This design was run with a modified .lib file in place of the original IHP SG13G2 PDK's. Gate delays, capacitances and power were changed (see the excerpt below), so these are not the results of the original IHP SG13G2. The PDK's .lef, .gds and wire RC files are unchanged.

==> src/rtl/rotation_pkg.sv <==
// Shared definitions for the rotation command parser and the dial stage:
// ASCII codes, direction encoding, parser states and byte classifiers.
package rotation_pkg;

  localparam logic [7:0] CH_L  = 8'h4C;
  localparam logic [7:0] CH_R  = 8'h52;
  localparam logic [7:0] CH_LF = 8'h0A;
  localparam logic [7:0] CH_CR = 8'h0D;
  localparam logic [7:0] CH_SP = 8'h20;
  localparam logic [7:0] CH_0  = 8'h30;

  localparam logic DIR_L = 1'b0;
  localparam logic DIR_R = 1'b1;

  typedef enum logic [2:0] {
    IDLE,
    DIGITS,
    SKIP,
    EMIT,
    DONE
  } parser_state_t;

  // Line feed, carriage return and space all end a command line.
  function automatic logic is_terminator(input logic [7:0] b);
    return (b == CH_LF) || (b == CH_CR) || (b == CH_SP);
  endfunction

  function automatic logic is_digit(input logic [7:0] b);
    return (b >= CH_0) && (b <= (CH_0 + 8'd9));
  endfunction

endpackage

==> src/rtl/rotation_cmd_parser_if.sv <==
// Byte-stream input and decoded-command output of the rotation parser.
// The master side feeds bytes and accepts commands; the slave side is the parser.
interface rotation_cmd_parser_if #(
  parameter int DIST_W = 16
);

  logic              in_valid;
  logic [7:0]        in_data;
  logic              in_last;
  logic              in_ready;
  logic              cmd_valid;
  logic              cmd_direction;
  logic [DIST_W-1:0] cmd_distance;
  logic              cmd_ready;

  modport master (
    output in_valid, in_data, in_last, cmd_ready,
    input  in_ready, cmd_valid, cmd_direction, cmd_distance
  );

  modport slave (
    input  in_valid, in_data, in_last, cmd_ready,
    output in_ready, cmd_valid, cmd_direction, cmd_distance
  );

endinterface

==> src/rtl/rotation_cmd_parser_decimal_accumulator.sv <==
// Combinational decimal step: acc*10 + digit, clamped to all-ones when the
// result no longer fits in DIST_W bits.
module decimal_accumulator #(
  parameter int DIST_W = 16
) (
  input  logic [DIST_W-1:0] acc,
  input  logic [3:0]        digit,
  output logic [DIST_W-1:0] acc_next,
  output logic              overflow
);

  logic [DIST_W+3:0] wide;

  // Four extra bits hold the worst case (all-ones * 10 + 9) without wrapping.
  always_comb begin
    wide     = ({4'b0000, acc} * (DIST_W+4)'(10)) + (DIST_W+4)'(digit);
    overflow = |wide[DIST_W+3:DIST_W];
    acc_next = overflow ? '1 : wide[DIST_W-1:0];
  end

endmodule

==> src/rtl/rotation_cmd_parser.sv <==
// Parses ASCII rotation commands ("L68\n", "R14\n") into direction/distance
// pairs handed off one at a time on a valid/ready handshake.
module rotation_cmd_parser #(
  parameter int DIST_W = 16,
  parameter int CNT_W  = 16
) (
  input  logic                 clk,
  input  logic                 rst,
  rotation_cmd_parser_if.slave bus,
  output logic [CNT_W-1:0]     cmd_count,
  output logic                 parse_error,
  output logic                 overflow,
  output logic                 done
);

  import rotation_pkg::*;

  parser_state_t     state;
  logic [DIST_W-1:0] acc;
  logic [DIST_W-1:0] acc_next;
  logic              acc_ovf;
  logic              digit_seen;
  logic              end_of_stream;
  logic              accept;
  logic [7:0]        din;

  assign accept = bus.in_valid && bus.in_ready;
  assign din    = bus.in_data;

  decimal_accumulator #(.DIST_W(DIST_W)) u_decimal_accumulator (
    .acc      (acc),
    .digit    (din[3:0]),
    .acc_next (acc_next),
    .overflow (acc_ovf)
  );

  // Parser FSM; in_ready and cmd_valid are registered alongside the state so
  // they always agree with it.
  always_ff @(posedge clk or posedge rst) begin
    if (rst) begin
      state             <= IDLE;
      bus.in_ready      <= 1'b1;
      bus.cmd_valid     <= 1'b0;
      bus.cmd_direction <= DIR_L;
      bus.cmd_distance  <= '0;
      acc               <= '0;
      digit_seen        <= 1'b0;
      end_of_stream     <= 1'b0;
      cmd_count         <= '0;
      parse_error       <= 1'b0;
      overflow          <= 1'b0;
      done              <= 1'b0;
    end else begin
      case (state)
        IDLE: begin
          if (accept) begin
            if ((din == CH_L) || (din == CH_R)) begin
              bus.cmd_direction <= (din == CH_R) ? DIR_R : DIR_L;
              acc               <= '0;
              digit_seen        <= 1'b0;
            end else if (!is_terminator(din)) begin
              parse_error <= 1'b1;
            end
            if (bus.in_last) begin
              state        <= DONE;
              bus.in_ready <= 1'b0;
              done         <= 1'b1;
            end else if ((din == CH_L) || (din == CH_R)) begin
              state <= DIGITS;
            end else if (!is_terminator(din)) begin
              state <= SKIP;
            end
          end
        end
        DIGITS: begin
          if (accept) begin
            if (is_digit(din)) begin
              acc        <= acc_next;
              digit_seen <= 1'b1;
              if (acc_ovf) overflow <= 1'b1;
              if (bus.in_last) begin
                bus.cmd_distance <= acc_next;
                end_of_stream    <= 1'b1;
                state            <= EMIT;
                bus.in_ready     <= 1'b0;
                bus.cmd_valid    <= 1'b1;
              end
            end else if (is_terminator(din) && digit_seen) begin
              bus.cmd_distance <= acc;
              end_of_stream    <= bus.in_last;
              state            <= EMIT;
              bus.in_ready     <= 1'b0;
              bus.cmd_valid    <= 1'b1;
            end else begin
              parse_error <= 1'b1;
              if (bus.in_last) begin
                state        <= DONE;
                bus.in_ready <= 1'b0;
                done         <= 1'b1;
              end else begin
                state <= is_terminator(din) ? IDLE : SKIP;
              end
            end
          end
        end
        SKIP: begin
          if (accept) begin
            if (bus.in_last) begin
              state        <= DONE;
              bus.in_ready <= 1'b0;
              done         <= 1'b1;
            end else if (din == CH_LF) begin
              state <= IDLE;
            end
          end
        end
        EMIT: begin
          if (bus.cmd_ready) begin
            bus.cmd_valid <= 1'b0;
            cmd_count     <= cmd_count + CNT_W'(1);
            if (end_of_stream) begin
              state <= DONE;
              done  <= 1'b1;
            end else begin
              state        <= IDLE;
              bus.in_ready <= 1'b1;
            end
          end
        end
        DONE: begin
          bus.in_ready <= 1'b0;
        end
        default: begin
          state        <= IDLE;
          bus.in_ready <= 1'b1;
        end
      endcase
    end
  end

endmodule

==> src/flat_wrapper.sv <==
// flat-port wrapper written by rule: the top's interface ports become plain ports
module rotation_cmd_parser_flat import rotation_pkg::*;
#(
  parameter int DIST_W = 16,
  parameter int CNT_W  = 16
)
  (clk, rst, cmd_count, parse_error, overflow, done, bus_in_valid, bus_in_data, bus_in_last, bus_cmd_ready, bus_in_ready, bus_cmd_valid, bus_cmd_direction, bus_cmd_distance);
  rotation_cmd_parser_if #(.DIST_W(DIST_W)) bus_i ();
  input  logic clk;
  input  logic rst;
  output logic [CNT_W-1:0] cmd_count;
  output logic parse_error;
  output logic overflow;
  output logic done;
  input wire logic [$bits(bus_i.in_valid)-1:0] bus_in_valid;
  input wire logic [$bits(bus_i.in_data)-1:0] bus_in_data;
  input wire logic [$bits(bus_i.in_last)-1:0] bus_in_last;
  input wire logic [$bits(bus_i.cmd_ready)-1:0] bus_cmd_ready;
  output wire logic [$bits(bus_i.in_ready)-1:0] bus_in_ready;
  output wire logic [$bits(bus_i.cmd_valid)-1:0] bus_cmd_valid;
  output wire logic [$bits(bus_i.cmd_direction)-1:0] bus_cmd_direction;
  output wire logic [$bits(bus_i.cmd_distance)-1:0] bus_cmd_distance;
  assign bus_i.in_valid = bus_in_valid;
  assign bus_i.in_data = bus_in_data;
  assign bus_i.in_last = bus_in_last;
  assign bus_i.cmd_ready = bus_cmd_ready;
  assign bus_in_ready = bus_i.in_ready;
  assign bus_cmd_valid = bus_i.cmd_valid;
  assign bus_cmd_direction = bus_i.cmd_direction;
  assign bus_cmd_distance = bus_i.cmd_distance;
  rotation_cmd_parser #(.DIST_W(DIST_W), .CNT_W(CNT_W)) u_core (.clk(clk), .rst(rst), .bus(bus_i), .cmd_count(cmd_count), .parse_error(parse_error), .overflow(overflow), .done(done));
endmodule
==> config.mk <==
export PLATFORM = ihp-sg13g2
export DESIGN_NAME = rotation_cmd_parser_flat
export DESIGN_NICKNAME = d
export VERILOG_FILES = /design/src/rtl/rotation_pkg.sv /design/src/rtl/rotation_cmd_parser_if.sv /design/src/rtl/rotation_cmd_parser_decimal_accumulator.sv /design/src/rtl/rotation_cmd_parser.sv /design/src/flat_wrapper.sv
export SDC_FILE = /design/constraint.sdc
export NUM_CORES = 1
export LEC_CHECK = 0
export ABC_CLOCK_PERIOD_IN_PS = 4490
export BUFFER_PORTS_ARGS = -buffer_cell sg13g2_buf_2
export CELL_PAD_IN_SITES_DETAIL_PLACEMENT = 0
export CELL_PAD_IN_SITES_GLOBAL_PLACEMENT = 1
export CORE_UTILIZATION = 30
export DETAILED_ROUTE_END_ITERATION = 12
export GPL_TIMING_DRIVEN = 0
export LIB_FILES = /design/modified/sg13g2_stdcell_typ_1p20V_25C.lib
export PLACE_DENSITY_LB_ADDON = 0.1
export SYNTH_ARGS = -nofsm -noshare
export SYNTH_HDL_FRONTEND = slang
export SYNTH_SLANG_ARGS = --single-unit
==> constraint.sdc <==
create_clock -name clk -period 4.49 [get_ports clk]
set_input_delay 0.898 -clock clk [delete_from_list [all_inputs] [get_ports clk]]
set_output_delay 0.898 -clock clk [all_outputs]
set_load 0.01 [all_outputs]
==> ihp-sg13g2_excerpts/config.mk <==
# Some lines of ihp-sg13g2/config.mk
# The design's config.mk overrides what is set with ?=.
export DONT_USE_CELLS += \
sg13g2_lgcp_1 \
sg13g2_sighold \
sg13g2_slgcp_1 \
sg13g2_dfrbp_2
export IO_PLACER_V ?= Metal2
export IO_PLACER_H ?= Metal3
export CORE_MARGIN ?= 17.5
export PLACE_DENSITY ?= 0.65
export MIN_ROUTING_LAYER    ?= Metal2
export MAX_ROUTING_LAYER    ?= Metal5
==> ihp-sg13g2_excerpts/tech.lef <==
# Some lines of ihp-sg13g2/lef/sg13g2_tech.lef
LAYER Metal1
  TYPE ROUTING ;
  DIRECTION HORIZONTAL ;
  PITCH 0.42 ;
  WIDTH 0.16 ;
END Metal1
LAYER Metal2
  TYPE ROUTING ;
  DIRECTION VERTICAL ;
  PITCH 0.48 ;
  WIDTH 0.20 ;
END Metal2
LAYER Metal3
  TYPE ROUTING ;
  DIRECTION HORIZONTAL ;
  PITCH 0.42 ;
  WIDTH 0.20 ;
END Metal3
LAYER Metal4
  TYPE ROUTING ;
  DIRECTION VERTICAL ;
  PITCH 0.48 ;
  WIDTH 0.20 ;
END Metal4
LAYER Metal5
  TYPE ROUTING ;
  DIRECTION HORIZONTAL ;
  PITCH 0.42 ;
  WIDTH 0.20 ;
END Metal5
# Some lines of ihp-sg13g2/lef/sg13g2_stdcell.lef
SITE CoreSite
  CLASS CORE ;
  SIZE 0.48 BY 3.78 ;
END CoreSite
==> ihp-sg13g2_excerpts/setRC.tcl <==
# Some lines of ihp-sg13g2/setRC.tcl
# kohm/um and pF/um, for estimates until the routed wires are extracted.
set_layer_rc -layer Metal2 -resistance 2.53519E-03 -capacitance 1.69121E-04
set_layer_rc -layer Metal3 -resistance 1.54329E-03 -capacitance 1.82832E-04
set_layer_rc -layer Metal4 -resistance 6.31424E-04 -capacitance 1.66454E-04
set_layer_rc -layer Metal5 -resistance 6.84051E-04 -capacitance 8.57431E-05
set_wire_rc -signal -resistance 2.07259E-03 -capacitance 1.73072E-04
set_wire_rc -clock -resistance 2.48603E-03 -capacitance 1.44812E-04
==> ihp-sg13g2_excerpts/modified/cells.lib <==
/* modified .lib: these are not the original PDK's values */
/* Excerpt of the modified library that the flow read. It holds, for a selection of cell families,
   the type with the most instances after synthesis. It also covers part of the worst setup path
   after synthesis. Delay tables are given for some arcs of that path, cut to the rows and columns
   near its slews and loads. Where several tables fit an arc's edges, the slowest sets its delay;
   tables that set no delay on this path are left out. Further tables are examples, with their first
   few index points only. Everything else is left out. */
/* /design/modified/sg13g2_stdcell_typ_1p20V_25C.lib (modified) */
library (sg13g2_stdcell_typ_1p20V_25C) {
  delay_model : table_lookup;
  capacitive_load_unit (1,pf);
  leakage_power_unit : "1pW";
  time_unit : "1ns";
  voltage_unit : "1V";
  nom_voltage : 1.2;
  power_lut_template (POWER_7x7ds1) {
    variable_1 : input_transition_time;
    variable_2 : total_output_net_capacitance;
  }
  lu_table_template (TIMING_DELAY_7x7ds1) {
    variable_1 : input_net_transition;
    variable_2 : total_output_net_capacitance;
  }
  power_lut_template (passive_POWER_7x1ds1) {
    variable_1 : input_transition_time;
  }
  cell (sg13g2_a21o_1) {
    area : 12.7008;
    cell_leakage_power : 109.224;
    pin (X) {
      direction : "output";
      function : "((A1*A2)+B1)";
      max_capacitance : 0.3;
      timing () {
        related_pin : "A2";
        timing_sense : positive_unate;
        timing_type : combinational;
        when : "!B1";
        cell_fall (TIMING_DELAY_7x7ds1) {
          index_1 ("0.0186, 0.0966");
          index_2 ("0.001, 0.0234");
          values ( \
            "0.0864756, 0.141928", \
            "0.113351, 0.16937" \
          );
        }
      }
      timing () {
        related_pin : "B1";
        timing_sense : positive_unate;
        timing_type : combinational;
        when : "(A1 * !A2)";
        cell_rise (TIMING_DELAY_7x7ds1) {
          index_1 ("0.0186, 0.0966");
          index_2 ("0.001, 0.0234");
          values ( \
            "0.0454888, 0.102497", \
            "0.0747758, 0.133125" \
          );
        }
      }
      internal_power () {
        related_pin : "B1";
        rise_power (POWER_7x7ds1) {
          index_1 ("0.0186, 0.0966");
          index_2 ("0.001, 0.0234, 0.039");
          values ( \
            "0.00859768, 0.00917014, 0.00917211", \
            "0.0081079, 0.00859375, 0.00877821" \
          );
        }
      }
    }
    pin (A1) {
      direction : "input";
      capacitance : 0.00241865;
    }
    pin (A2) {
      direction : "input";
      capacitance : 0.00249853;
    }
    pin (B1) {
      direction : "input";
      capacitance : 0.00234215;
    }
  }
  cell (sg13g2_a21oi_2) {
    area : 14.5152;
    pin (Y) {
      direction : "output";
      function : "!((A1*A2)+B1)";
      max_capacitance : 0.6;
      timing () {
        related_pin : "A2";
        timing_sense : negative_unate;
        timing_type : combinational;
        cell_fall (TIMING_DELAY_7x7ds1) {
          index_1 ("0.0966, 0.174, 0.3294, 0.6408");
          index_2 ("0.001, 0.0468");
          values ( \
            "0.0590824, 0.150768", \
            "0.0745075, 0.178519", \
            "0.0957094, 0.224348", \
            "0.123933, 0.295933" \
          );
        }
      }
    }
    pin (A1) {
      direction : "input";
      capacitance : 0.00517361;
    }
    pin (A2) {
      direction : "input";
      capacitance : 0.00541145;
    }
    pin (B1) {
      direction : "input";
      capacitance : 0.0050197;
    }
  }
  cell (sg13g2_and2_1) {
    area : 9.072;
    cell_leakage_power : 48.1635;
    pin (X) {
      direction : "output";
      function : "(A*B)";
      max_capacitance : 0.3;
      timing () {
        related_pin : "A";
        timing_sense : positive_unate;
        timing_type : combinational;
        cell_rise (TIMING_DELAY_7x7ds1) {
          index_1 ("0.0186, 0.0966, 0.174");
          index_2 ("0.001, 0.0234");
          values ( \
            "0.0643086, 0.13103", \
            "0.0955326, 0.163198", \
            "0.116023, 0.184489" \
          );
        }
      }
    }
    pin (A) {
      direction : "input";
      capacitance : 0.00272054;
    }
    pin (B) {
      direction : "input";
      capacitance : 0.00271365;
    }
  }
  cell (sg13g2_buf_1) {
    area : 7.2576;
    cell_leakage_power : 76.1187;
    pin (X) {
      direction : "output";
      function : "A";
      max_capacitance : 0.3;
    }
    pin (A) {
      direction : "input";
      capacitance : 0.00183335;
    }
  }
  cell (sg13g2_buf_2) {
    area : 9.072;
    pin (X) {
      direction : "output";
      function : "A";
      max_capacitance : 0.6;
      timing () {
        related_pin : "A";
        timing_sense : positive_unate;
        timing_type : combinational;
        cell_rise (TIMING_DELAY_7x7ds1) {
          index_1 ("0.0186, 0.0966, 0.174");
          index_2 ("0.001, 0.0468");
          values ( \
            "0.0431726, 0.0971755", \
            "0.0720015, 0.126837", \
            "0.0906544, 0.14663" \
          );
        }
      }
    }
    pin (A) {
      direction : "input";
      capacitance : 0.0021216;
    }
  }
  cell (sg13g2_dfrbpq_1) {
    area : 48.9888;
    cell_leakage_power : 229.732;
    pin (Q) {
      direction : "output";
      function : "IQ";
      max_capacitance : 0.3;
      timing () {
        related_pin : "CLK";
        timing_sense : non_unate;
        timing_type : rising_edge;
        cell_rise (TIMING_DELAY_7x7ds1) {
          index_1 ("0.0186, 0.0966, 0.174");
          index_2 ("0.001, 0.0234, 0.039");
          values ( \
            "0.171943, 0.243712, 0.291359", \
            "0.213271, 0.285672, 0.333447", \
            "0.241507, 0.313775, 0.361538" \
          );
        }
      }
    }
    pin (CLK) {
      direction : "input";
      capacitance : 0.00249271;
      internal_power () {
        rise_power (passive_POWER_7x1ds1) {
          index_1 ("0.0186, 0.0966, 0.174");
          values ( \
            "0.0125934, 0.012153, 0.0121831" \
          );
        }
      }
    }
    pin (D) {
      direction : "input";
      capacitance : 0.00127766;
    }
    pin (RESET_B) {
      direction : "input";
      capacitance : 0.00457799;
    }
    ff (IQ,IQN) {
      clear : "RESET_B'";
      clocked_on : "CLK";
      next_state : "D";
    }
  }
  cell (sg13g2_inv_1) {
    area : 5.4432;
    cell_leakage_power : 35.9118;
    pin (Y) {
      direction : "output";
      function : "!(A)";
      max_capacitance : 0.3;
      timing () {
        related_pin : "A";
        timing_sense : negative_unate;
        timing_type : combinational;
        cell_rise (TIMING_DELAY_7x7ds1) {
          index_1 ("0.0186, 0.0966, 0.174");
          index_2 ("0.001, 0.0234, 0.039");
          values ( \
            "0.0131614, 0.054334, 0.0820077", \
            "0.0254934, 0.0815226, 0.110299", \
            "0.031654, 0.103059, 0.135192" \
          );
        }
      }
    }
    pin (A) {
      direction : "input";
      capacitance : 0.00332624;
    }
  }
  cell (sg13g2_mux2_1) {
    area : 18.144;
    cell_leakage_power : 133.023;
    pin (X) {
      direction : "output";
      function : "(!S*A0)+(S*A1)";
      max_capacitance : 0.3;
      timing () {
        related_pin : "A0";
        timing_sense : positive_unate;
        timing_type : combinational;
        cell_rise (TIMING_DELAY_7x7ds1) {
          index_1 ("0.0186, 0.0966");
          index_2 ("0.001, 0.0234");
          values ( \
            "0.0832059, 0.157582", \
            "0.120608, 0.195335" \
          );
        }
      }
    }
    pin (A0) {
      direction : "input";
      capacitance : 0.00322544;
    }
    pin (A1) {
      direction : "input";
      capacitance : 0.00334615;
    }
    pin (S) {
      direction : "input";
      capacitance : 0.00585836;
    }
  }
  cell (sg13g2_nand2_1) {
    area : 7.2576;
    cell_leakage_power : 58.4968;
    pin (Y) {
      direction : "output";
      function : "!(A*B)";
      max_capacitance : 0.3;
      timing () {
        related_pin : "A";
        timing_sense : negative_unate;
        timing_type : combinational;
        cell_fall (TIMING_DELAY_7x7ds1) {
          index_1 ("0.0186, 0.0966, 0.174");
          index_2 ("0.001, 0.0234, 0.039");
          values ( \
            "0.0310538, 0.127866, 0.193519", \
            "0.0545191, 0.170567, 0.237082", \
            "0.0677459, 0.207234, 0.278296" \
          );
        }
      }
    }
    pin (A) {
      direction : "input";
      capacitance : 0.00317452;
    }
    pin (B) {
      direction : "input";
      capacitance : 0.00327593;
    }
  }
  cell (sg13g2_nand3_1) {
    area : 9.072;
    pin (Y) {
      direction : "output";
      function : "!(A*B*C)";
      max_capacitance : 0.3;
      timing () {
        related_pin : "C";
        timing_sense : negative_unate;
        timing_type : combinational;
        cell_rise (TIMING_DELAY_7x7ds1) {
          index_1 ("0.0186, 0.0966");
          index_2 ("0.001, 0.0234");
          values ( \
            "0.0323282, 0.0987709", \
            "0.0636062, 0.14378" \
          );
        }
      }
    }
    pin (A) {
      direction : "input";
      capacitance : 0.00316775;
    }
    pin (B) {
      direction : "input";
      capacitance : 0.00331044;
    }
    pin (C) {
      direction : "input";
      capacitance : 0.00327709;
    }
  }
  cell (sg13g2_nor2_1) {
    area : 7.2576;
    cell_leakage_power : 57.2172;
    pin (Y) {
      direction : "output";
      function : "!(A+B)";
      max_capacitance : 0.3;
    }
    pin (A) {
      direction : "input";
      capacitance : 0.00231092;
    }
    pin (B) {
      direction : "input";
      capacitance : 0.00221849;
    }
  }
  cell (sg13g2_nor4_2) {
    area : 21.7728;
    pin (Y) {
      direction : "output";
      function : "!(A+B+C+D)";
      max_capacitance : 0.6;
      timing () {
        related_pin : "D";
        timing_sense : negative_unate;
        timing_type : combinational;
        cell_rise (TIMING_DELAY_7x7ds1) {
          index_1 ("0.0966, 0.174, 0.3294");
          index_2 ("0.001, 0.0468, 0.078");
          values ( \
            "0.0934602, 0.394773, 0.595032", \
            "0.112763, 0.424263, 0.624327", \
            "0.139762, 0.486421, 0.687674" \
          );
        }
      }
    }
    pin (A) {
      direction : "input";
      capacitance : 0.00437675;
    }
    pin (B) {
      direction : "input";
      capacitance : 0.00434504;
    }
    pin (C) {
      direction : "input";
      capacitance : 0.00431077;
    }
    pin (D) {
      direction : "input";
      capacitance : 0.00420582;
    }
  }
  cell (sg13g2_o21ai_1) {
    area : 9.072;
    cell_leakage_power : 79.7832;
    pin (Y) {
      direction : "output";
      function : "!((A1+A2)*B1)";
      max_capacitance : 0.3;
      timing () {
        related_pin : "A1";
        timing_sense : negative_unate;
        timing_type : combinational;
        cell_rise (TIMING_DELAY_7x7ds1) {
          index_1 ("0.0186, 0.0966, 0.174");
          index_2 ("0.001, 0.0234, 0.039");
          values ( \
            "0.0675099, 0.225863, 0.334294", \
            "0.0963018, 0.258592, 0.367309", \
            "0.115023, 0.286603, 0.395717" \
          );
        }
      }
      internal_power () {
        related_pin : "B1";
        rise_power (POWER_7x7ds1) {
          index_1 ("0.0186, 0.0966, 0.174");
          index_2 ("0.001, 0.0234, 0.039");
          values ( \
            "0.0017434, 0.00227209, 0.00226424", \
            "0.00158552, 0.00202911, 0.00206923", \
            "0.00173816, 0.0018802, 0.00202057" \
          );
        }
      }
    }
    pin (A1) {
      direction : "input";
      capacitance : 0.00256238;
    }
    pin (A2) {
      direction : "input";
      capacitance : 0.00253886;
    }
    pin (B1) {
      direction : "input";
      capacitance : 0.00243932;
    }
  }
  cell (sg13g2_or2_1) {
    area : 9.072;
    cell_leakage_power : 50.5538;
    pin (X) {
      direction : "output";
      function : "(A+B)";
      max_capacitance : 0.3;
      timing () {
        related_pin : "A";
        timing_sense : positive_unate;
        timing_type : combinational;
        cell_rise (TIMING_DELAY_7x7ds1) {
          index_1 ("0.0186, 0.0966");
          index_2 ("0.001, 0.0234");
          values ( \
            "0.0529847, 0.115001", \
            "0.0879186, 0.150426" \
          );
        }
      }
    }
    pin (A) {
      direction : "input";
      capacitance : 0.00199969;
    }
    pin (B) {
      direction : "input";
      capacitance : 0.00186067;
    }
  }
  cell (sg13g2_xnor2_1) {
    area : 14.5152;
    cell_leakage_power : 132.442;
    pin (Y) {
      direction : "output";
      function : "!(A^B)";
      max_capacitance : 0.3;
      timing () {
        related_pin : "A";
        timing_sense : non_unate;
        timing_type : combinational;
        cell_rise (TIMING_DELAY_7x7ds1) {
          index_1 ("0.0186, 0.0966");
          index_2 ("0.001, 0.0234, 0.039");
          values ( \
            "0.056028, 0.192007, 0.284637", \
            "0.0843959, 0.22514, 0.318145" \
          );
        }
      }
    }
    pin (A) {
      direction : "input";
      capacitance : 0.0053407;
    }
    pin (B) {
      direction : "input";
      capacitance : 0.00483389;
    }
  }
}
(results with the modified .lib)
## Cells and area after synthesis, for the excerpt's cell types

Instances and area:

| cell | count | area of all instances (um2) |
|---|---|---|
| nand2_1 | 73 | 529.8 |
| o21ai_1 | 60 | 544.3 |
| dfrbpq_1 | 59 | 2890.3 |
| a21o_1 | 55 | 698.5 |
| nor2_1 | 42 | 304.8 |
| buf_1 | 38 | 275.8 |
| xnor2_1 | 35 | 508.0 |
| inv_1 | 32 | 174.2 |
| nand3_1 | 21 | 190.5 |
| and2_1 | 15 | 136.1 |
| buf_2 | 11 | 99.8 |
| or2_1 | 10 | 90.7 |
| mux2_1 | 7 | 127.0 |
| nor4_2 | 2 | 43.5 |
| a21oi_2 | 1 | 14.5 |
| types not in the excerpt (20) | 200 | 2244.0 |
| all cells | 661 | 8872.0 |

## Slew, load and delay along the worst setup path after synthesis

OpenSTA, ideal clock, no wires.

| launch | value |
|---|---|
| path kind | input port to flip-flop |
| arrival at the input port | 0.8980 ns |

Arcs:

| cell | timing arc | edges | input slew (ns) | output load (pF) | arc delay (ns) |
|---|---|---|---|---|---|
| buf_2 | A to X | rise to rise | 0.0000 | 0.0278 | 0.0678 |
| nand2_1 | A to Y | rise to fall | 0.0513 | 0.0025 | 0.0477 |
| a21o_1 | A2 to X | fall to fall | 0.0341 | 0.0031 | 0.0971 |
| nand3_1 | C to Y | fall to rise | 0.0242 | 0.0173 | 0.0835 |
| nand3_1 | B to Y | rise to fall | 0.0927 | 0.0097 | 0.1376 |
| a221oi_1 | C1 to Y | fall to rise | 0.1118 | 0.0142 | 0.1679 |
| nand3_1 | B to Y | rise to fall | 0.2101 | 0.0113 | 0.1830 |
| nor4_2 | D to Y | fall to rise | 0.1397 | 0.0157 | 0.2030 |
| a21oi_2 | A2 to Y | rise to fall | 0.2178 | 0.0070 | 0.0951 |
| buf_4 | A to X | fall to fall | 0.0546 | 0.0281 | 0.0759 |
| a221oi_1 | B1 to Y | fall to rise | 0.0286 | 0.0024 | 0.0958 |
| a21o_1 | B1 to X | rise to rise | 0.0866 | 0.0013 | 0.0717 |

| at the end point | value |
|---|---|
| arrival | 2.2242 ns |
| data required time | 4.3629 ns |
| slack | 2.1388 ns |

(results with the modified .lib)
==> results.py <==
metrics = {
    "power_and_ir_drop": {
        "power_switching_uw": 250.5,
        "power.static_leakage_nw": 684.9,
        "share_comb_of_total_power_pct": 6.4,
        "switching_share_pct": 14.72,
        "clockPowerShare_pct": 44.2,
        "vdd.ir_drop.worst_v": 0.002084,
        "seq_power_share_pct": 49.5,
        "power_per_cell_area_mw_per_mm2": 162.0,
        "p_int_mw": 1.451,
    },
    "finish": {
        "final_cell_mix": "buf_1, nand2_1, o21ai_1, dfrbpq_1, buf_2",
        "area_delta_synth_final_pct": 18.41,
        "layout.cell_area.non_filler_mm2": 0.01051,
        "insertedDiodeCount": 0,
        "mostFrequentLayoutCell": "buf_1",
        "layout-drive-gt1-share_pct": 12.90,
        "final_nets": 793,
    },
    "detailed_routing": {
        "route.vias.total": 5014,
        "post_detailed_route_wirelength_per_cell_um": 29.07,
        "route.metal3.wl_um": 10070,
        "detail_route.drc_violations": 0,
        "post_drt_via_cell_ratio": 6.404,
        "dr.pass1.iters": 4,
        "iter_0_drt_violations": 246,
        "post_route_antenna_net_violation_count": 0,
        "wl_metal4_um": 605,
        "drt_wl_total_um": 22760,
        "wirelength_metal2_um": 12070,
    },
    "yosys": {
        "syn_area_per_cell_um2": 13.42,
        "post_synth_xor_area_fraction_pct": 8.344,
        "ys_seq_elements": 59,
        "synth_comb_area_leader": "simple AND/OR/NAND/NOR gates",
        "synthesis.nets": 674,
        "ys_warn_count": 1,
        "synth_simple_gate_area_share_pct": 25.85,
        "postSynthCellCount": 661,
        "synth.cell_area_mm2": 0.008872,
        "yosysSeqAreaShare_pct": 32.58,
        "synth.mux.area_fraction_pct": 1.861,
        "synth.lib_cells_used.distinct": 35,
        "synth-compound-area-share_pct": 22.82,
    },
    "critical_path": {
        "worst-endpoint-arrival_ns": 2.89,
        "crit_fanout": 8,
        "regToRegSetupSlack_ns": 1.95,
        "slowest_stage": "nor4_2",
        "worst_path_required_ns": 4.56,
        "setup.worst_path.end_class": "flop",
        "r2r-start": "u_core.acc[4]$_DFFE_PP0P_",
        "critPathLaunchType": "input port",
        "critPathMostFrequentCell": "nand3_1",
        "worstRegToRegCells": 16,
        "critPathKind": "input port to flop",
        "cell_chain_of_the_critical_path": "buf_2 -> buf_2 -> buf_1 -> a21oi_1 -> a21o_1 -> nand3_1 -> nand3_1 -> a221oi_1 -> nand3_1 -> nor4_2 -> a21oi_2 -> buf_4 -> buf_1 -> a221oi_1 -> a21o_1",
        "stage_delay_of_the_slowest_cell_on_the_critical_path_ns": 0.28,
        "critical_path.reg2reg.endpoint": "u_core.bus.cmd_distance[0]$_DFFE_PP0P_",
    },
    "place": {
        "gpl.final_weighted_congestion": 0.4949,
        "dp_hpwl_um": 18290,
        "port_buffers": 47,
        "dpl-instance-area_mm2": 0.009683,
    },
    "hold_path": {
        "min-delay-start": "u_core.parse_error$_DFFE_PP0P_",
        "worstHoldEndpoint": "u_core.parse_error$_DFFE_PP0P_",
        "hold_class": "flop to flop",
        "min_path_cells": 2,
    },
    "sta": {
        "final-hold-violation-count": 0,
        "drv_fanout": 1,
        "worst-slew-pin-transition_ns": 0.2888,
        "fmax_ghz": 0.3541,
        "layout_worst_path_cycle_share_pct": 62.89,
        "slew_margin_rel_pct": 88.48,
        "clock-skew-final_ns": 0.008091,
        "finalCriticalPeriod_ns": 2.824,
        "report.final.setup_viol": 0,
        "grt_setup_unrepaired": "no",
        "slew_violations": 0,
        "setup_total_negative_slack_ns": 0,
    },
    "grt": {
        "antenna_found_initial": 0,
        "grt_pass1_vias": 5162,
        "pin_count_of_the_biggest_net_entering_global_routing": 17,
        "gr-total-overflow": 0,
        "grt_first_pass_wirelength_um": 35340,
        "track_usage_pct": 7.276,
    },
    "floorplan": {
        "core_mm2": 0.02915,
        "ios": 51,
        "core.rowCount": 45,
        "fp.dieH_um": 207.0,
        "width_of_the_die_um": 207.0,
        "design.die.area_mm2": 0.04284,
        "tapcell.inserted": 0,
        "floorplan.initialDensity_pct": 30.44,
    },
    "outcome": {
        "run_status": "finished with violations",
        "violations_in_the_final_reports": "fanout limit",
    },
    "clock_tree": {
        "tritoncts_clock_tree": "done",
        "numCtsBuffers": 17,
        "clock_pin_transition_on_the_worst_setup_and_hold_timing_paths_ns": 0.02,
        "clock_sink_count": 59,
        "h-tree-depth": 4,
        "cts_repair_resize_count": 0,
        "clock_latency_ns": 0.20,
        "ctsHoldBuffers": 0,
        "clk_path_buf_depth": 2,
        "ctsRootBufferMaster": "buf_8",
        "cts_post_setup_buffers_inserted": 0,
    },
    "flow_run": {
        "cap_violations": 0,
    },
}
## sequential cells by signal (all words and copies together), names as in the netlist
register                  cells
u_core.acc                   16
u_core.bus.cmd_direction      1
u_core.bus.cmd_distance      16
u_core.bus.cmd_valid          1
u_core.bus.in_ready           1
u_core.cmd_count             16
u_core.digit_seen             1
u_core.done                   1
u_core.end_of_stream          1
u_core.overflow               1
u_core.parse_error            1
u_core.state                  3
## synth_stat cells
| cell type | count | area [um2] |
|---|---|---|
| nand3b_1 | 4 | 50.80 |
| a21oi_1 | 49 | 444.5 |
| nor4_2 | 2 | 43.55 |
| xnor2_1 | 35 | 508.0 |
| nor2_1 | 42 | 304.8 |
| and4_1 | 1 | 14.52 |
| and2_1 | 15 | 136.1 |
| or3_1 | 8 | 101.6 |
| o21ai_1 | 60 | 544.3 |
| buf_8 | 3 | 70.76 |
| nor3_2 | 2 | 32.66 |
| nand2b_1 | 20 | 181.4 |
| a21oi_2 | 1 | 14.52 |
| a21o_1 | 55 | 698.5 |
| nor4_1 | 5 | 54.43 |
| nand3_1 | 21 | 190.5 |
| nor2b_2 | 2 | 25.40 |
| dfrbpq_1 | 59 | 2890 |
| buf_2 | 11 | 99.79 |
| nor3_1 | 24 | 217.7 |
| nand4_1 | 11 | 119.8 |
| xor2_1 | 16 | 232.2 |
| buf_4 | 9 | 130.6 |
| inv_1 | 32 | 174.2 |
| mux2_1 | 7 | 127.0 |
| and3_1 | 7 | 88.91 |
| mux4_1 | 1 | 38.10 |
| nor2b_1 | 11 | 99.79 |
| buf_1 | 38 | 275.8 |
| inv_2 | 1 | 7.258 |
| or2_1 | 10 | 90.72 |
| nand2_1 | 73 | 529.8 |
| nand2_2 | 1 | 10.89 |
| a221oi_1 | 14 | 203.2 |
| a22oi_1 | 11 | 119.3 |
## routing by layer
layer   part of all wire (%)  global-route usage (%)  vias up
Metal1                     -                       -     2554
Metal2                    53                   18.09     2343
Metal3                    44                   11.62      115
Metal4                   2.7                 0.04163        2
Metal5                 0.044                       0        -
## worst max-delay path, delay by kind of cell
kind	cells	cell delay [ns]
AO/OA/AOI/OAI	6	0.74
buffers and inverters	5	0.43
AND/OR/NAND/NOR	4	0.81
## metrics by stage
stage,util (%),setup slack (ns),power [mW],hold slack (ns),cells
floorplan,-,2.139,0.9204,0.2892,661
finish,36.04,1.666,1.702,0.2889,783
global route,36.04,1.382,1.748,0.3125,783
CTS,36.04,1.649,1.714,0.2895,783
detailed placement,33.22,1.451,0.9562,0.2807,761
global placement,31.90,1.714,0.9518,0.2791,708
## power by group through the flow
| stage | clock, mW | sequential, mW | combinational (mW) |
|---|---|---|---|
| finish | 0.751 | 0.842 | 0.108 |
| global route | 0.784 | 0.844 | 0.121 |
| CTS | 0.762 | 0.843 | 0.109 |
| detailed placement | 0 | 0.847 | 0.109 |
| global placement | 0 | 0.848 | 0.104 |
| floorplan | 0 | 0.847 | 0.0732 |
## kinds of logic after synthesis
kind of cell | after synthesis
AND/OR/NAND/NOR | 259
AO/OA/AOI/OAI | 190
buffers and inverters | 94
flip-flops | 59
XOR/XNOR | 51
multiplexers | 8
## area by class of cell
cell class | instances | area, um2
clock buffers | 22 | 821.9
repair buffers | 100 | 811.0
flip-flops and latches | 59 | 2890
inverters | 33 | 181.4
fillers | 1969 | 18640
plain buffers | 61 | 577.0
multi-input cells | 508 | 5224
## how the worst max path moves through the flow
stage | startpoint | end | slack, ns | depth (start not counted)
3_5_place_dp | bus_in_data[2] | u_core.bus.cmd_distance[0]$_DFFE_PP0P_ | 1.45 | 15
5_1_grt | bus_in_data[2] | u_core.bus.cmd_distance[13]$_DFFE_PP0P_ | 1.38 | 15
2_1_floorplan | bus_in_data[3] | u_core.bus.cmd_distance[0]$_DFFE_PP0P_ | 2.14 | 12
4_1_cts | bus_in_data[2] | u_core.bus.cmd_distance[0]$_DFFE_PP0P_ | 1.65 | 15
3_3_place_gp | bus_in_data[2] | u_core.bus.cmd_distance[2]$_DFFE_PP0P_ | 1.71 | 13
6_report | bus_in_data[2] | u_core.bus.cmd_distance[0]$_DFFE_PP0P_ | 1.67 | 15
Power figures use the tool's default switching activity.
